**config.mk**
```make
export PLATFORM = ihp-sg13g2
export DESIGN_NAME = inst_fetcher
export DESIGN_NICKNAME = d
export VERILOG_FILES = /design/src/rtl/inst_fetcher.sv
export SDC_FILE = /design/constraint.sdc
export NUM_CORES = 1
export LEC_CHECK = 0
export BUFFER_PORTS_ARGS = -buffer_cell sg13g2_buf_1
export CAP_MARGIN = 20
export CORE_MARGIN = 22
export CORE_UTILIZATION = 61
export CTS_CLUSTER_DIAMETER = 40
export CTS_CLUSTER_SIZE = 5
export DETAILED_ROUTE_END_ITERATION = 16
export PLACE_DENSITY_LB_ADDON = 0.05
export SETUP_SLACK_MARGIN = 0.4
export SYNTH_ARGS = -nofsm -noshare
export SYNTH_HDL_FRONTEND = slang
export SYNTH_SLANG_ARGS = --single-unit
```
**constraint.sdc**
```tcl
create_clock -name clk -period 2.65 [get_ports clk]
set_input_delay 0.3975 -clock clk [delete_from_list [all_inputs] [get_ports clk]]
set_output_delay 0.3975 -clock clk [all_outputs]
set_load 0.03 [all_outputs]
```
**src/rtl/inst_fetcher.sv**
```systemverilog
// -----------------------------------------------------------------------------
// inst_fetcher
//
// Fetch stage of the out-of-order RISC-V core. Holds the architectural fetch
// PC, requests one instruction word at a time from the memory controller,
// queries the branch predictor combinationally with each returned word and
// steers the PC to the predicted target or PC+4. Fetched entries
// {pc, inst, predicted-jump} go into a circular instruction queue that the
// decoder drains through a valid/ready handshake. A ROB rollback flushes the
// queue and restarts fetch at the corrected PC.
//
// Optional feature (macro FETCHER_ICACHE_EN): a direct-mapped cache of
// ICACHE_LINES one-word lines (index pc[7:2], tag pc[31:8]). A hit in IDLE
// pushes the cached word straight into the queue, giving one fetch per cycle.
//
// Ports:
//   clk, rst            clock, synchronous active-high reset
//   rdy                 global enable; low freezes every register
//   mem_req_valid/addr  fetch request to the memory controller
//   mem_rsp_valid/inst  one-cycle response pulse with the instruction word
//   pred_pc/pred_inst   fetch presented to the branch predictor
//   pred_jump/offset    predictor verdict and sign-extended immediate
//   iq_out_*            queue head towards the decoder (valid/ready)
//   rollback/_pc        misprediction flush and restart PC
// -----------------------------------------------------------------------------
module inst_fetcher #(
  parameter int          IQ_DEPTH     = 16,
  parameter int          IQ_PTR_W     = 4,
  parameter logic [31:0] RESET_PC     = 32'h0,
  parameter int          ICACHE_LINES = 64
) (
  input  logic        clk,
  input  logic        rst,
  input  logic        rdy,
  output logic        mem_req_valid,
  output logic [31:0] mem_req_addr,
  input  logic        mem_rsp_valid,
  input  logic [31:0] mem_rsp_inst,
  output logic [31:0] pred_pc,
  output logic [31:0] pred_inst,
  input  logic        pred_jump,
  input  logic [31:0] pred_offset,
  output logic        iq_out_valid,
  input  logic        iq_out_ready,
  output logic [31:0] iq_out_pc,
  output logic [31:0] iq_out_inst,
  output logic        iq_out_pred_jump,
  input  logic        rollback,
  input  logic [31:0] rollback_pc
);

  typedef enum logic [1:0] {
    S_IDLE     = 2'd0,
    S_WAIT_MEM = 2'd1,
    S_DRAIN    = 2'd2
  } state_t;

  state_t r_state;
  state_t w_state_next;

  logic [31:0] r_pc;
  logic [31:0] w_pc_next;
  logic        r_req_valid;
  logic        w_req_valid_next;
  logic [31:0] r_req_addr;
  logic [31:0] w_req_addr_next;

  logic [31:0] r_iq_pc   [IQ_DEPTH];
  logic [31:0] r_iq_inst [IQ_DEPTH];
  logic        r_iq_jump [IQ_DEPTH];
  logic [IQ_PTR_W-1:0] r_head;
  logic [IQ_PTR_W-1:0] r_tail;
  logic [IQ_PTR_W:0]   r_count;

  logic        w_full;
  logic        w_push;
  logic        w_pop;
  logic [31:0] w_pc_pred;
  logic        w_ic_fetch;
  logic [31:0] w_ic_word;

  assign w_full       = (r_count == (IQ_PTR_W+1)'(IQ_DEPTH));
  assign iq_out_valid = (r_count != '0);

  // The predictor result is only meaningful while a fetch is being presented;
  // the sum wraps naturally modulo 2^32.
  assign w_pc_pred = pred_jump ? (r_pc + pred_offset) : (r_pc + 32'd4);

  // The predictor sees the current PC with either the memory word or, on a
  // cache hit, the cached word. Otherwise both buses idle at zero.
  assign pred_pc   = (mem_rsp_valid || w_ic_fetch) ? r_pc : 32'd0;
  assign pred_inst = mem_rsp_valid ? mem_rsp_inst :
                     (w_ic_fetch ? w_ic_word : 32'd0);

`ifdef FETCHER_ICACHE_EN
  logic [31:0]             r_ic_data [ICACHE_LINES];
  logic [23:0]             r_ic_tag  [ICACHE_LINES];
  logic [ICACHE_LINES-1:0] r_ic_valid;
  logic [5:0]              w_ic_idx;
  logic                    w_ic_hit;
  logic                    w_fill;

  assign w_ic_idx   = r_pc[7:2];
  assign w_ic_hit   = r_ic_valid[w_ic_idx] && (r_ic_tag[w_ic_idx] == r_pc[31:8]);
  assign w_ic_fetch = (r_state == S_IDLE) && !w_full && w_ic_hit;
  assign w_ic_word  = r_ic_data[w_ic_idx];

  // Only a response that is actually queued fills the line; words dropped by
  // a rollback or discarded in DRAIN never reach the cache.
  assign w_fill = rdy && !rollback && (r_state == S_WAIT_MEM) && mem_rsp_valid;

  // Valid bits survive rollbacks: the cached words stay correct memory
  // contents regardless of control-flow redirection.
  always_ff @(posedge clk) begin
    if (rst) begin
      r_ic_valid <= '0;
    end else if (w_fill) begin
      r_ic_valid[w_ic_idx] <= 1'b1;
    end
  end

  // Data and tag arrays need no reset; they are qualified by the valid bits.
  always_ff @(posedge clk) begin
    if (w_fill) begin
      r_ic_data[w_ic_idx] <= mem_rsp_inst;
      r_ic_tag[w_ic_idx]  <= r_pc[31:8];
    end
  end
`else
  logic [31:0] w_unused_icache_lines;

  assign w_unused_icache_lines = 32'(ICACHE_LINES);
  assign w_ic_fetch            = 1'b0;
  assign w_ic_word             = 32'd0;
`endif

  // FSM state and fetch-control registers. rdy only gates the update; the
  // next-state logic below already leaves everything unchanged when rdy=0.
  always_ff @(posedge clk) begin
    if (rst) begin
      r_state     <= S_IDLE;
      r_pc        <= RESET_PC;
      r_req_valid <= 1'b0;
      r_req_addr  <= 32'd0;
    end else begin
      r_state     <= w_state_next;
      r_pc        <= w_pc_next;
      r_req_valid <= w_req_valid_next;
      r_req_addr  <= w_req_addr_next;
    end
  end

  // Next-state logic. Rollback is checked first in every state. The request
  // is registered, so a response is always followed by one IDLE cycle before
  // the next request becomes visible.
  always_comb begin
    w_state_next     = r_state;
    w_pc_next        = r_pc;
    w_req_valid_next = r_req_valid;
    w_req_addr_next  = r_req_addr;
    w_push           = 1'b0;

    if (rdy) begin
      case (r_state)
        S_IDLE: begin
          if (rollback) begin
            w_pc_next        = rollback_pc;
            w_req_valid_next = 1'b0;
          end else if (w_ic_fetch) begin
            w_push    = 1'b1;
            w_pc_next = w_pc_pred;
          end else if (!w_full) begin
            w_req_valid_next = 1'b1;
            w_req_addr_next  = r_pc;
            w_state_next     = S_WAIT_MEM;
          end
        end

        S_WAIT_MEM: begin
          if (rollback) begin
            // A response arriving together with the rollback is simply
            // dropped; otherwise the in-flight word must still be absorbed.
            w_pc_next        = rollback_pc;
            w_req_valid_next = 1'b0;
            w_state_next     = mem_rsp_valid ? S_IDLE : S_DRAIN;
          end else if (mem_rsp_valid) begin
            w_push           = 1'b1;
            w_pc_next        = w_pc_pred;
            w_req_valid_next = 1'b0;
            w_state_next     = S_IDLE;
          end
        end

        S_DRAIN: begin
          w_req_valid_next = 1'b0;
          if (rollback) begin
            w_pc_next = rollback_pc;
          end
          if (mem_rsp_valid) begin
            w_state_next = S_IDLE;
          end
        end

        default: begin
          w_state_next     = S_IDLE;
          w_req_valid_next = 1'b0;
        end
      endcase
    end
  end

  assign mem_req_valid = r_req_valid;
  assign mem_req_addr  = r_req_addr;

  // Pops are suppressed during a rollback because the flush wins anyway.
  assign w_pop = rdy && !rollback && iq_out_valid && iq_out_ready;

  // Queue pointers and occupancy. Pointers are IQ_PTR_W bits wide, so they
  // wrap from IQ_DEPTH-1 to 0 on their own.
  always_ff @(posedge clk) begin
    if (rst) begin
      r_head  <= '0;
      r_tail  <= '0;
      r_count <= '0;
    end else if (rdy) begin
      if (rollback) begin
        r_head  <= '0;
        r_tail  <= '0;
        r_count <= '0;
      end else begin
        if (w_push) begin
          r_tail <= r_tail + 1'b1;
        end
        if (w_pop) begin
          r_head <= r_head + 1'b1;
        end
        case ({w_push, w_pop})
          2'b10:   r_count <= r_count + 1'b1;
          2'b01:   r_count <= r_count - 1'b1;
          default: r_count <= r_count;
        endcase
      end
    end
  end

  // Queue storage. Entries are only ever read under iq_out_valid, so they
  // need no reset.
  always_ff @(posedge clk) begin
    if (!rst && w_push) begin
      r_iq_pc[r_tail]   <= r_pc;
      r_iq_inst[r_tail] <= pred_inst;
      r_iq_jump[r_tail] <= pred_jump;
    end
  end

  assign iq_out_pc        = iq_out_valid ? r_iq_pc[r_head]   : 32'd0;
  assign iq_out_inst      = iq_out_valid ? r_iq_inst[r_head] : 32'd0;
  assign iq_out_pred_jump = iq_out_valid ? r_iq_jump[r_head] : 1'b0;

endmodule

```
==> out/metrics.yaml, run 1 <==
crit_type: "reg -> reg"
clock_skew_ns: 0.0121
drt-wirelength-per-cell_um: 30.7
num_rows: 106
crit_fanout: 7
critical_path.startpoint_type: "flip-flop"
mappedNetlistArea_um2: 98700
critical_path.top_delay_family: "compound AO/OA/AOI/OAI gates"
clock_sinks: 1124
number_of_i_o_pins: 266
synth.avg_cell_area_um2: 19.9
rsz_0062_raised_after_global_routing: "yes"
grt_overflow_total: 0
grtUsageTotal: 0.134
fanout_violations: 1
grt_start_max_net_pins: 17
layout_worst_path_cycle_share: 0.820
tns_ns: 0
initial_core_util: 0.613
cts_max_level: 6
placement.io_buffers: 265
core-area_um2: 161000
place.detailed.hpwl_mm: 154
hold_violations: 0
worst_pin_slew_ns: 0.418
drt-pass1-iter-count: 5
cp_slowest_cell: "a221oi_1"
final_net_count: 6984
clock_latency_ns: 0.42
route.detailed.vias_per_inst: 6.08
grt_pass1_vias: 42000
violations: "max-fanout violations"
vias: 42200
cts_hold_buf: 0
hold_path_class: "in -> reg"
die_height_um: 446
nWellTaps: 0
die_extent_in_x_um: 446
drc_errors: 0
area.growth.synth_to_final_pct: 30.2
synth-seq-area-share: 0.558
worst-path-buf-inv: 1
post-layout-total-power_mw: 50.4
grt_first_pass_wirelength_mm: 314
count_of_maximum_capacitance_violations: 0
cp_data_required_time_ns: 2.93
crit_path_max_incr_delay_ns: 0.24
cpMostUsedCell: "a221oi_1"
power_per_cell_area_nw_per_um2: 392
place_area_um2: 111000
routed_wire_length_mm: 213
timing.final.crit_period_ns: 2.17
finalMaxSlewViolations: 0
timing.critical_path.arrival_ns: 2.45
clock_path_buffers: 4
tritoncts: "done"
synth_cells: 4965
antenna_violating_nets_post_route: 0
clock_transition_time_at_the_flip_flop_clock_pins_of_the_worst_setup_and_hold_paths_ns: 0.02
detail_route.iter0.violations: 2596
worst_slew_margin_rel: 0.833
finalSetupViolCount: 0
p_leak_nw: 3120
end_kind: "flip-flop"
ys_types: 34
clock.fmax_mhz: 460
die-area_um2: 199000
drive_above_1_share: 0.105
hold_slack_ns: 0.192
clk_root_buffer_cell: "buf_16"
ys_seq_elements: 1124
status: "finished, violations left"
yosysWarningCount: 1
layout.cell_area.non_filler_um2: 129000
path_cells: "nand3_1 > a221oi_1 > a21oi_2 > o21ai_1 > o21ai_1 > a221oi_1 > buf_2 > o21ai_1 > a221oi_1 > xor2_1 > mux2_1 > a221oi_1"
cts_bufs_inserted: 325
fillerInstances: 5803
place_congestion: 0.519
synth_ff_type: "dfrbpq_1"
antenna_found_initial: 0
peakVddDrop_v: 0.0183
-- flip-flops by register name (all words and copies together), names as in the netlist, named ones only --
| signal | flops |
|---|---|
| r_tail | 4 |
| mem_req_addr | 32 |
| r_count | 5 |
| mem_req_valid | 1 |
| r_pc | 32 |
| r_iq_jump | 16 |
| r_head | 4 |
| r_iq_inst | 512 |
| r_iq_pc | 512 |
| r_state | 2 |
-- through the flow --
| step | util | std cells | worst slack (ns) |
|---|---|---|---|
| 6_report | 0.799 | 6946 | 0.478 |
| 3_5_place_dp | 0.690 | 6536 | 0.154 |
| 3_3_place_gp | 0.690 | 6536 | 0.138 |
| 4_1_cts | 0.792 | 6933 | 0.352 |
| 2_1_floorplan | - | 6088 | 0.476 |
| 5_1_grt | 0.799 | 6945 | 0.354 |
-- logic make-up after synthesis --
group           after synthesis  synth area share
simple gates               1448             0.114
compound gates             1181             0.112
flops                      1124             0.558
buf+inv                     685            0.0543
mux                         492             0.156
xor+xnor                     34           0.00500
other cells                   1         0.0000735
-- cells in the mapped netlist (all sizes together) (13+ instances only) --
cell    number  share of area
a21o        27         0.0035
a21oi      116          0.011
a221oi      36         0.0053
a22oi       34         0.0037
and2       123          0.011
buf        600          0.050
dfrbpq    1124           0.56
inv         85         0.0047
mux2       167          0.031
mux4       325           0.13
nand2     1054          0.077
nand2b      16         0.0015
nand3       30         0.0028
nand4       21         0.0023
nor2        98         0.0072
nor3        33         0.0030
nor4        13         0.0018
o21ai      968          0.089
xnor2       26         0.0038
-- tightest hold or removal path: stages --
cell and delay [ns]:
buf_1 0.05, nand2_1 0.06, o21ai_1 0.07
-- placed cells by master (no fill, tap or decap), types with 11 or more instances in the layout --
cell type,Yosys,layout
a21o_1,27,26
a21oi_1,113,112
a221oi_1,36,36
a22oi_1,34,34
and2_1,123,121
buf_1,460,727
buf_16,0,358
buf_2,96,146
buf_4,38,107
buf_8,6,78
dfrbpq_1,1124,1115
inv_1,85,118
mux2_1,167,167
mux4_1,325,325
nand2_1,1054,1049
nand2b_1,16,15
nand3_1,30,30
nand4_1,21,21
nor2_1,97,97
nor3_1,33,31
o21ai_1,968,968
or2_1,11,11
tiehi,1,1124
xnor2_1,26,26
-- area by class of cell --
type                            instances  area (µm²)  area share
Antenna cell                            1        5.44   0.0000423
Clock buffer                          350       15600       0.121
Clock inverter                         41         236     0.00183
Inverter                               85         464     0.00361
Multi-Input combinational cell       3155       38400       0.299
Sequential cell                      1124       55100       0.428
Tie cell                             1124        8160      0.0635
Timing Repair Buffer                 1066       10600      0.0828
-- where the power goes --
group	internal, mW	switching, mW
clock network	18.8	6.98
registers	23.2	0.0664
logic	0.380	0.897
total	42.4	7.95
-- routing by layer --
layer   track usage  wire length (µm)  vias to the layer above
Metal5            0                50                        -
Metal4      0.00182              7640                       11
Metal2        0.339            115000                    19800
Metal1            -                 -                    21300
Metal3        0.207             90000                     1138
-- worst paths after layout --
check                         from                to  slack (ns)  depth (start not counted)
setup reg to reg           r_pc[0]          r_pc[21]        0.48                         12
hold reg to reg    r_iq_pc[13][28]   r_iq_pc[13][28]        0.28                          2
setup / recovery           r_pc[0]          r_pc[21]        0.48                         12
hold / removal    mem_rsp_inst[24]  r_iq_inst[0][24]        0.19                          3
-- what timing repair did --
item / 4_1_cts / 5_1_grt
setup buffers: 6 / 12
pin swaps: 3 / 13
endpoints found under the setup margin: 68 / 504
gates resized for setup: 97 / 149
Power figures use the tool's default switching activity.
==> run 2: changes to the inputs <==
Settings changed: CORE_UTILIZATION 61 to 55.
Clock period 2.65 ns to 1.78 ns, I/O delays scaled along.
==> run 2 against run 1 <==
Net effect: combinational power increased by 80%; power increased by 53%; die area increased by 9.8%; utilization increased by 0.74 points; clock skew increased by 0.0017 ns; the run ends with max-fanout violations, negative setup slack unresolved; setup slack got worse by 0.91 ns; final area increased by 11%; cell count increased by 7.4%; sequential share of layout area decreased by 4.4 points; critical path type unchanged; highest routed layer unchanged; flip-flop and latch count unchanged; global-route usage decreased by 0.58 points.
==> out/metrics.yaml, run 2 (synthesized netlist as in run 1, its figures left out) <==
nWellTaps: 0  # unchanged
critical_path.startpoint_type: "flip-flop"
violations: "max-fanout violations, negative setup slack"
reg2reg_slack_ns: -0.43  # -0.91 ns
clock_path_buffers: 4  # unchanged
power_per_cell_area_nw_per_um2: 539  # +38%
core-area_um2: 178000  # +10%
crit_fanout: 3  # -4
net-switching-power_mw: 12.5  # +57%
cp_slowest_cell: "a221oi_1"
cpMostUsedCell: "buf_1"
filler_free_cell_count_of_the_finished_design: 7458  # +7.4%
area.growth.synth_to_final_pct: 45.0
vias: 44300  # +4.8%
routed-wl-metal4_mm: 9.59  # +26%
post-layout-total-power_mw: 77.2  # +53%
drt-wirelength-per-cell_um: 30.9  # +0.72%
metal3RoutedLength_mm: 96.7  # +7.4%
worst-path-buf-inv: 14  # +13
timing.hold.worst_endpoint: "r_iq_inst[5][22]"
hold_violations: 0  # unchanged
clock_sinks: 1124  # unchanged
routed_wire_length_mm: 230  # +8.1%
antenna_violating_nets_post_route: 0  # unchanged
worst_pin_slew_ns: 0.416  # -0.00207 ns
rsz_0062_raised_after_global_routing: "yes"
crit_type: "reg -> reg"
num_rows: 111  # +4.7%
min_from: "mem_rsp_inst[22]"
fin_ws_ns: -0.432  # -0.910 ns
route.detailed.vias_per_inst: 5.94  # -2.4%
clock.fmax_mhz: 452  # -1.8%
grt_overflow_total: 0  # unchanged
ff2ff_path_depth: 21  # +9
diodes: 0  # -1
timing.critical_path.arrival_ns: 2.50  # +0.05 ns
peakVddDrop_v: 0.0194  # +6.3%
wl_metal2_mm: 124  # +7.5%
cp_data_required_time_ns: 2.06  # -0.87 ns
layout_worst_path_cycle_share: 1.24  # +0.423
detail_route.iter0.violations: 2697  # +3.9%
count_of_maximum_capacitance_violations: 0  # unchanged
place_congestion: 0.491  # -5.4%
clock_skew_ns: 0.0138  # +0.00167 ns
fanout_violations: 1  # unchanged
holdPathStages: 3  # unchanged
drt-pass1-iter-count: 5  # unchanged
worst_slew_margin_rel: 0.834  # about the same
grtUsageTotal: 0.128  # -0.00585
clock_transition_time_at_the_flip_flop_clock_pins_of_the_worst_setup_and_hold_paths_ns: 0.02  # about the same
p_sw_frac: 0.161  # +0.00350
critical_path.top_delay_family: "buffers and inverters"
crit_path_max_incr_delay_ns: 0.24  # about the same
grt_first_pass_wirelength_mm: 330  # +5.1%
clock_latency_ns: 0.43  # about the same
grt_pass1_vias: 44100  # +5.0%
place_ws_ns: -0.493  # -0.647 ns
place.detailed.instances: 6785  # +3.8%
worstReg2RegStart: "r_pc[0]"
comb_power_share: 0.030  # +0.005
finalSetupViolCount: 100  # +100
drive_above_1_share: 0.191  # +0.0854
internal-power_mw: 64.8  # +53%
end_kind: "flip-flop"
timing.final.crit_period_ns: 2.21  # +0.0395 ns
path_cells: "a21oi_2 > a221oi_1 > buf_1 > buf_1 > buf_1 > buf_1 > buf_1 > buf_1 > buf_1 > buf_1 > buf_1 > buf_1 > buf_1 > buf_1 > buf_1 > buf_1 > nand2_1 > a22oi_1 > a21oi_1 > nand2b_1 > a21oi_2"
clockPowerShare: 0.522  # +0.009
tritoncts: "done"
status: "finished, violations left"
layout_commonest_cell: "tiehi"
cts_bufs_inserted: 341  # +4.9%
final_net_count: 7445  # +6.6%
final_cell_mix: "tiehi (1124), dfrbpq_1 (1106), o21ai_1 (968), nand2_1 (862), buf_1 (805)"
p_leak_nw: 3610  # +16%
power_frac_seq: 0.448  # -0.014
drc_errors: 0  # unchanged
biggestRegsByFlops: "r_iq_inst (512), r_iq_pc (512)"
initial_core_util: 0.556  # -0.0575
place.detailed.hpwl_mm: 162  # +5.3%
die-area_um2: 219000  # +9.8%
finalMaxSlewViolations: 0  # unchanged
clk_root_buffer_cell: "buf_16"
placement.io_buffers: 265  # unchanged
hold_path_class: "in -> reg"
cts_max_level: 6  # unchanged
grt_start_max_net_pins: 17  # unchanged
die_extent_in_x_um: 468  # +4.8%
worst_r2r_end: "r_pc[3]"
number_of_i_o_pins: 266  # unchanged
antenna_found_initial: 0  # unchanged
die_height_um: 468  # +4.8%
## run 2: cell types whose count changed in the layout (fill, tap and decap cells not counted), sizes merged
| cell | delta |
|---|---|
| buf | +456 |
| inv | +53 |
| dlygate4sd3 | +4 |
| antennanp | -1 |
## run 2: area by class of cell
cell class | instances | area, µm²
tie cells | 1124 | 8160
flip-flops and latches | 1124 | 55100
clock inverters | 94 | 573
clock buffers | 365 | 16300
repair buffers | 1511 | 23100
inverters | 85 | 470
fillers | 6074 | 34500
multi-input cells | 3155 | 39500
## run 2: how the worst max path moves through the flow
stage	from	end	slack (ns)	depth (start not counted)
detailed placement	pred_offset[1]	r_pc[21]	-0.49	13
CTS	flip-flop	iq_out_inst[8]	-0.29	7
finish	r_pc[0]	r_pc[3]	-0.43	21
floorplan	pred_offset[0]	r_pc[21]	-0.24	14
global placement	pred_offset[1]	r_pc[21]	-0.49	13
global route	r_pc[0]	r_pc[3]	-0.59	21
## run 2: layer usage
layer | vias up | global-route usage | part of all wire
Metal4 | 17 | 0.00307 | 0.042
Metal1 | 22300 | - | -
Metal2 | 20700 | 0.318 | 0.54
Metal5 | - | 0 | 0.00039
Metal3 | 1220 | 0.202 | 0.42
## run 2: power by group through the flow
stage	combinational, mW	sequential [mW]	clock, mW
6_report	2.31	34.6	40.3
5_1_grt	2.53	34.6	41.6
4_1_cts	2.15	34.6	40.3
3_5_place_dp	1.99	34.8	0
3_3_place_gp	1.97	34.8	0
2_1_floorplan	1.38	34.8	0
## run 2: worst min-delay path: stages
cell     delay (ns)
buf_1          0.05
nand2_1        0.08
o21ai_1        0.08
## run 2: through the flow
stage / area [µm²] / setup TNS (ns) / utilization / hold WS, ns
finish: 143000 / -15.18 / 0.806 / 0.0937
floorplan: 111000 / -0.661 / - / 0.262
CTS: 138000 / -19.08 / 0.779 / 0.00226
global placement: 116000 / -5.77 / 0.655 / 0.270
detailed placement: 116000 / -6.54 / 0.655 / 0.275
global route: 143000 / -32.69 / 0.806 / 0.0122
## run 2: timing repair
item	CTS	global route
setup buffers	91	119
hold buffers	4	0
pin swaps	137	85
endpoints found under the hold margin	4	0
endpoints found under the setup margin	1205	1241
resized for setup	553	387
==> run 3: changes to the inputs <==
Settings changed: BUFFER_PORTS_ARGS -buffer_cell sg13g2_buf_1 to -buffer_cell sg13g2_buf_2.
==> run 3 against run 2 <==
Net effect: the run still ends with max-fanout violations, negative setup slack unresolved; largest power group unchanged; first-iteration DRC count shrank 1.8%; final area grew 0.60%; highest routed layer unchanged; combinational power is essentially flat; cell count shrank 0.63%; utilization grew 0.48 points; sequential share of layout area shrank 0.23 points.
==> out/metrics.yaml, run 3 (synthesized netlist as in run 1, its figures left out) <==
nWellTaps: 0  # unchanged
route.detailed.vias_per_inst: 6.10  # +2.8%
reg2reg_slack_ns: -0.45  # about the same
metal3RoutedLength_mm: 98.6  # +2.0%
cts_max_level: 6  # unchanged
grt_overflow_total: 0  # unchanged
fin_ws_ns: -0.446  # -0.0146 ns
tritoncts: "done"
wl_metal2_mm: 132  # +6.5%
p_leak_nw: 3610  # -0.15%
final_cell_mix: "tiehi (1124), dfrbpq_1 (1107), o21ai_1 (968), nand2_1 (827), buf_1 (598)"
clock_transition_time_at_the_flip_flop_clock_pins_of_the_worst_setup_and_hold_paths_ns: 0.02  # about the same
violations: "max-fanout violations, negative setup slack"
cts_bufs_inserted: 337  # -1.2%
finalSetupViolCount: 95  # -5.0%
crit_path_max_incr_delay_ns: 0.24  # about the same
biggestRegsByFlops: "r_iq_inst (512), r_iq_pc (512)"
clock_sinks: 1124  # unchanged
clock_path_buffers: 4  # unchanged
fanout_violations: 1  # unchanged
drive_above_1_share: 0.215  # +0.0250
cp_data_required_time_ns: 2.08  # +0.02 ns
grt_first_pass_wirelength_mm: 335  # +1.3%
diodes: 0  # unchanged
place_congestion: 0.492  # +0.16%
place_area_um2: 117000  # +0.89%
drc_errors: 0  # unchanged
timing.final.crit_period_ns: 2.23  # +0.0146 ns
final_net_count: 7423  # -0.30%
fillerInstances: 5946  # -2.1%
die-area_um2: 219000  # unchanged
hold_path_class: "in -> reg"
detail_route.iter0.violations: 2648  # -1.8%
layout_commonest_cell: "tiehi"
net-switching-power_mw: 12.3  # -1.2%
status: "finished, violations left"
hold_violations: 0  # unchanged
drt-wirelength-per-cell_um: 32.5  # +5.3%
worst_pin_slew_ns: 0.398  # -0.0179 ns
power_per_cell_area_nw_per_um2: 527  # -2.4%
clock_skew_ns: 0.0145  # +0.000710 ns
clockPowerShare: 0.514  # -0.008
internal-power_mw: 63.5  # -1.9%
end_kind: "flip-flop"
fin_util: 0.811  # +0.00484
clk_root_buffer_cell: "buf_16"
grt_start_max_net_pins: 17  # unchanged
vias: 45200  # +2.2%
routed_wire_length_mm: 241  # +4.7%
top_layer: "Metal5"
layout_worst_path_cycle_share: 1.25  # +0.00819
crit_type: "reg -> reg"
clock.fmax_mhz: 449  # -0.65%
antenna_violating_nets_post_route: 0  # unchanged
critical_path.startpoint_type: "flip-flop"
worst_slew_margin_rel: 0.841  # +0.00713
cp_slowest_cell: "a221oi_1"
clock_latency_ns: 0.43  # about the same
power_frac_seq: 0.456  # +0.008
layout.cell_area.non_filler_um2: 144000  # +0.60%
p_sw_frac: 0.162  # +0.000957
core-area_um2: 178000  # unchanged
initial_core_util: 0.556  # unchanged
crit_fanout: 3  # unchanged
number_of_i_o_pins: 266  # unchanged
timing.critical_path.arrival_ns: 2.52  # +0.02 ns
path_cells: "a21oi_1 > a221oi_1 > buf_1 > buf_1 > buf_1 > buf_1 > buf_1 > buf_1 > buf_1 > buf_1 > buf_1 > buf_1 > buf_1 > buf_1 > buf_1 > buf_1 > buf_1 > buf_1 > buf_2 > nand2_2 > a22oi_1 > a21oi_1 > nand2b_1 > a21oi_1"
finalMaxSlewViolations: 0  # unchanged
die_height_um: 468  # unchanged
comb_power_share: 0.030  # about the same
peakVddDrop_v: 0.0173  # -11%
grt_pass1_vias: 44800  # +1.5%
placement.io_buffers: 265  # unchanged
num_rows: 111  # unchanged
area.growth.synth_to_final_pct: 45.9
grtUsageTotal: 0.130  # +0.00181
routed-wl-metal4_mm: 10.4  # +8.5%
drt-pass1-iter-count: 5  # unchanged
antenna_found_initial: 1  # +1
rsz_0062_raised_after_global_routing: "yes"
count_of_maximum_capacitance_violations: 0  # unchanged
die_extent_in_x_um: 468  # unchanged
cpMostUsedCell: "buf_1"
place.detailed.hpwl_mm: 161  # about the same
## run 3: layer usage
metal | GRT usage | vias up
Metal1 | - | 22300
Metal2 | 0.322 | 21500
Metal3 | 0.206 | 1408
Metal4 | 0.00273 | 6
Metal5 | 0 | -
## run 3: through the flow
| stage | worst slack, ns | setup TNS, ns | hold slack [ns] | total power [mW] | instances |
|---|---|---|---|---|---|
| detailed placement | -0.438 | -20.38 | 0.275 | 36.8 | 6797 |
| floorplan | -0.240 | -0.661 | 0.262 | 36.2 | 6088 |
| global placement | -0.422 | -6.29 | 0.271 | 36.8 | 6797 |
| finish | -0.446 | -14.13 | 0.104 | 75.8 | 7411 |
| global route | -0.566 | -27.99 | 0.00823 | 77.2 | 7411 |
| CTS | -0.254 | -16.63 | 0.00430 | 75.5 | 7339 |
## run 3: worst paths after layout
kind | startpoint | end | depth (start not counted)
min reg2reg | r_iq_inst[9][4] | r_iq_inst[9][4] | 2
min | rollback_pc[9] | r_pc[9] | 3
max | r_pc[0] | r_pc[3] | 24
max reg2reg | r_pc[0] | r_pc[3] | 24
## run 3: power by group through the flow
stage	sequential [mW]	clock, mW	combinational, mW
2_1_floorplan	34.8	0	1.38
3_3_place_gp	34.8	0	2.00
3_5_place_dp	34.8	0	2.02
4_1_cts	34.6	38.8	2.12
5_1_grt	34.6	40.1	2.49
6_report	34.6	39.0	2.28
## run 3: layout make-up
| class | count | area (µm²) | share of cell area |
|---|---|---|---|
| clock inverters | 78 | 470 | 0.00326 |
| clock buffers | 352 | 15600 | 0.109 |
| inverters | 85 | 468 | 0.00325 |
| tie cells | 1124 | 8160 | 0.0566 |
| flip-flops and latches | 1124 | 55100 | 0.383 |
| multi-input cells | 3155 | 39500 | 0.274 |
| repair buffers | 1493 | 24700 | 0.172 |
## run 3: worst max-delay path: cells and delay by family (launching register included)
family	cells	cell delay [ns]
buf+inv	17	1.17
compound gates	5	0.60
flops	1	0.19
simple gates	2	0.14
## run 3: repair_timing
item | in CTS | in global routing
gates resized for setup | 463 | 480
setup endpoints to repair | 1213 | 1234
cloned | 0 | 0
setup buffers | 109 | 72
pin swaps | 91 | 84
hold buffers | 3 | 0
endpoints found under the hold margin | 3 | 0
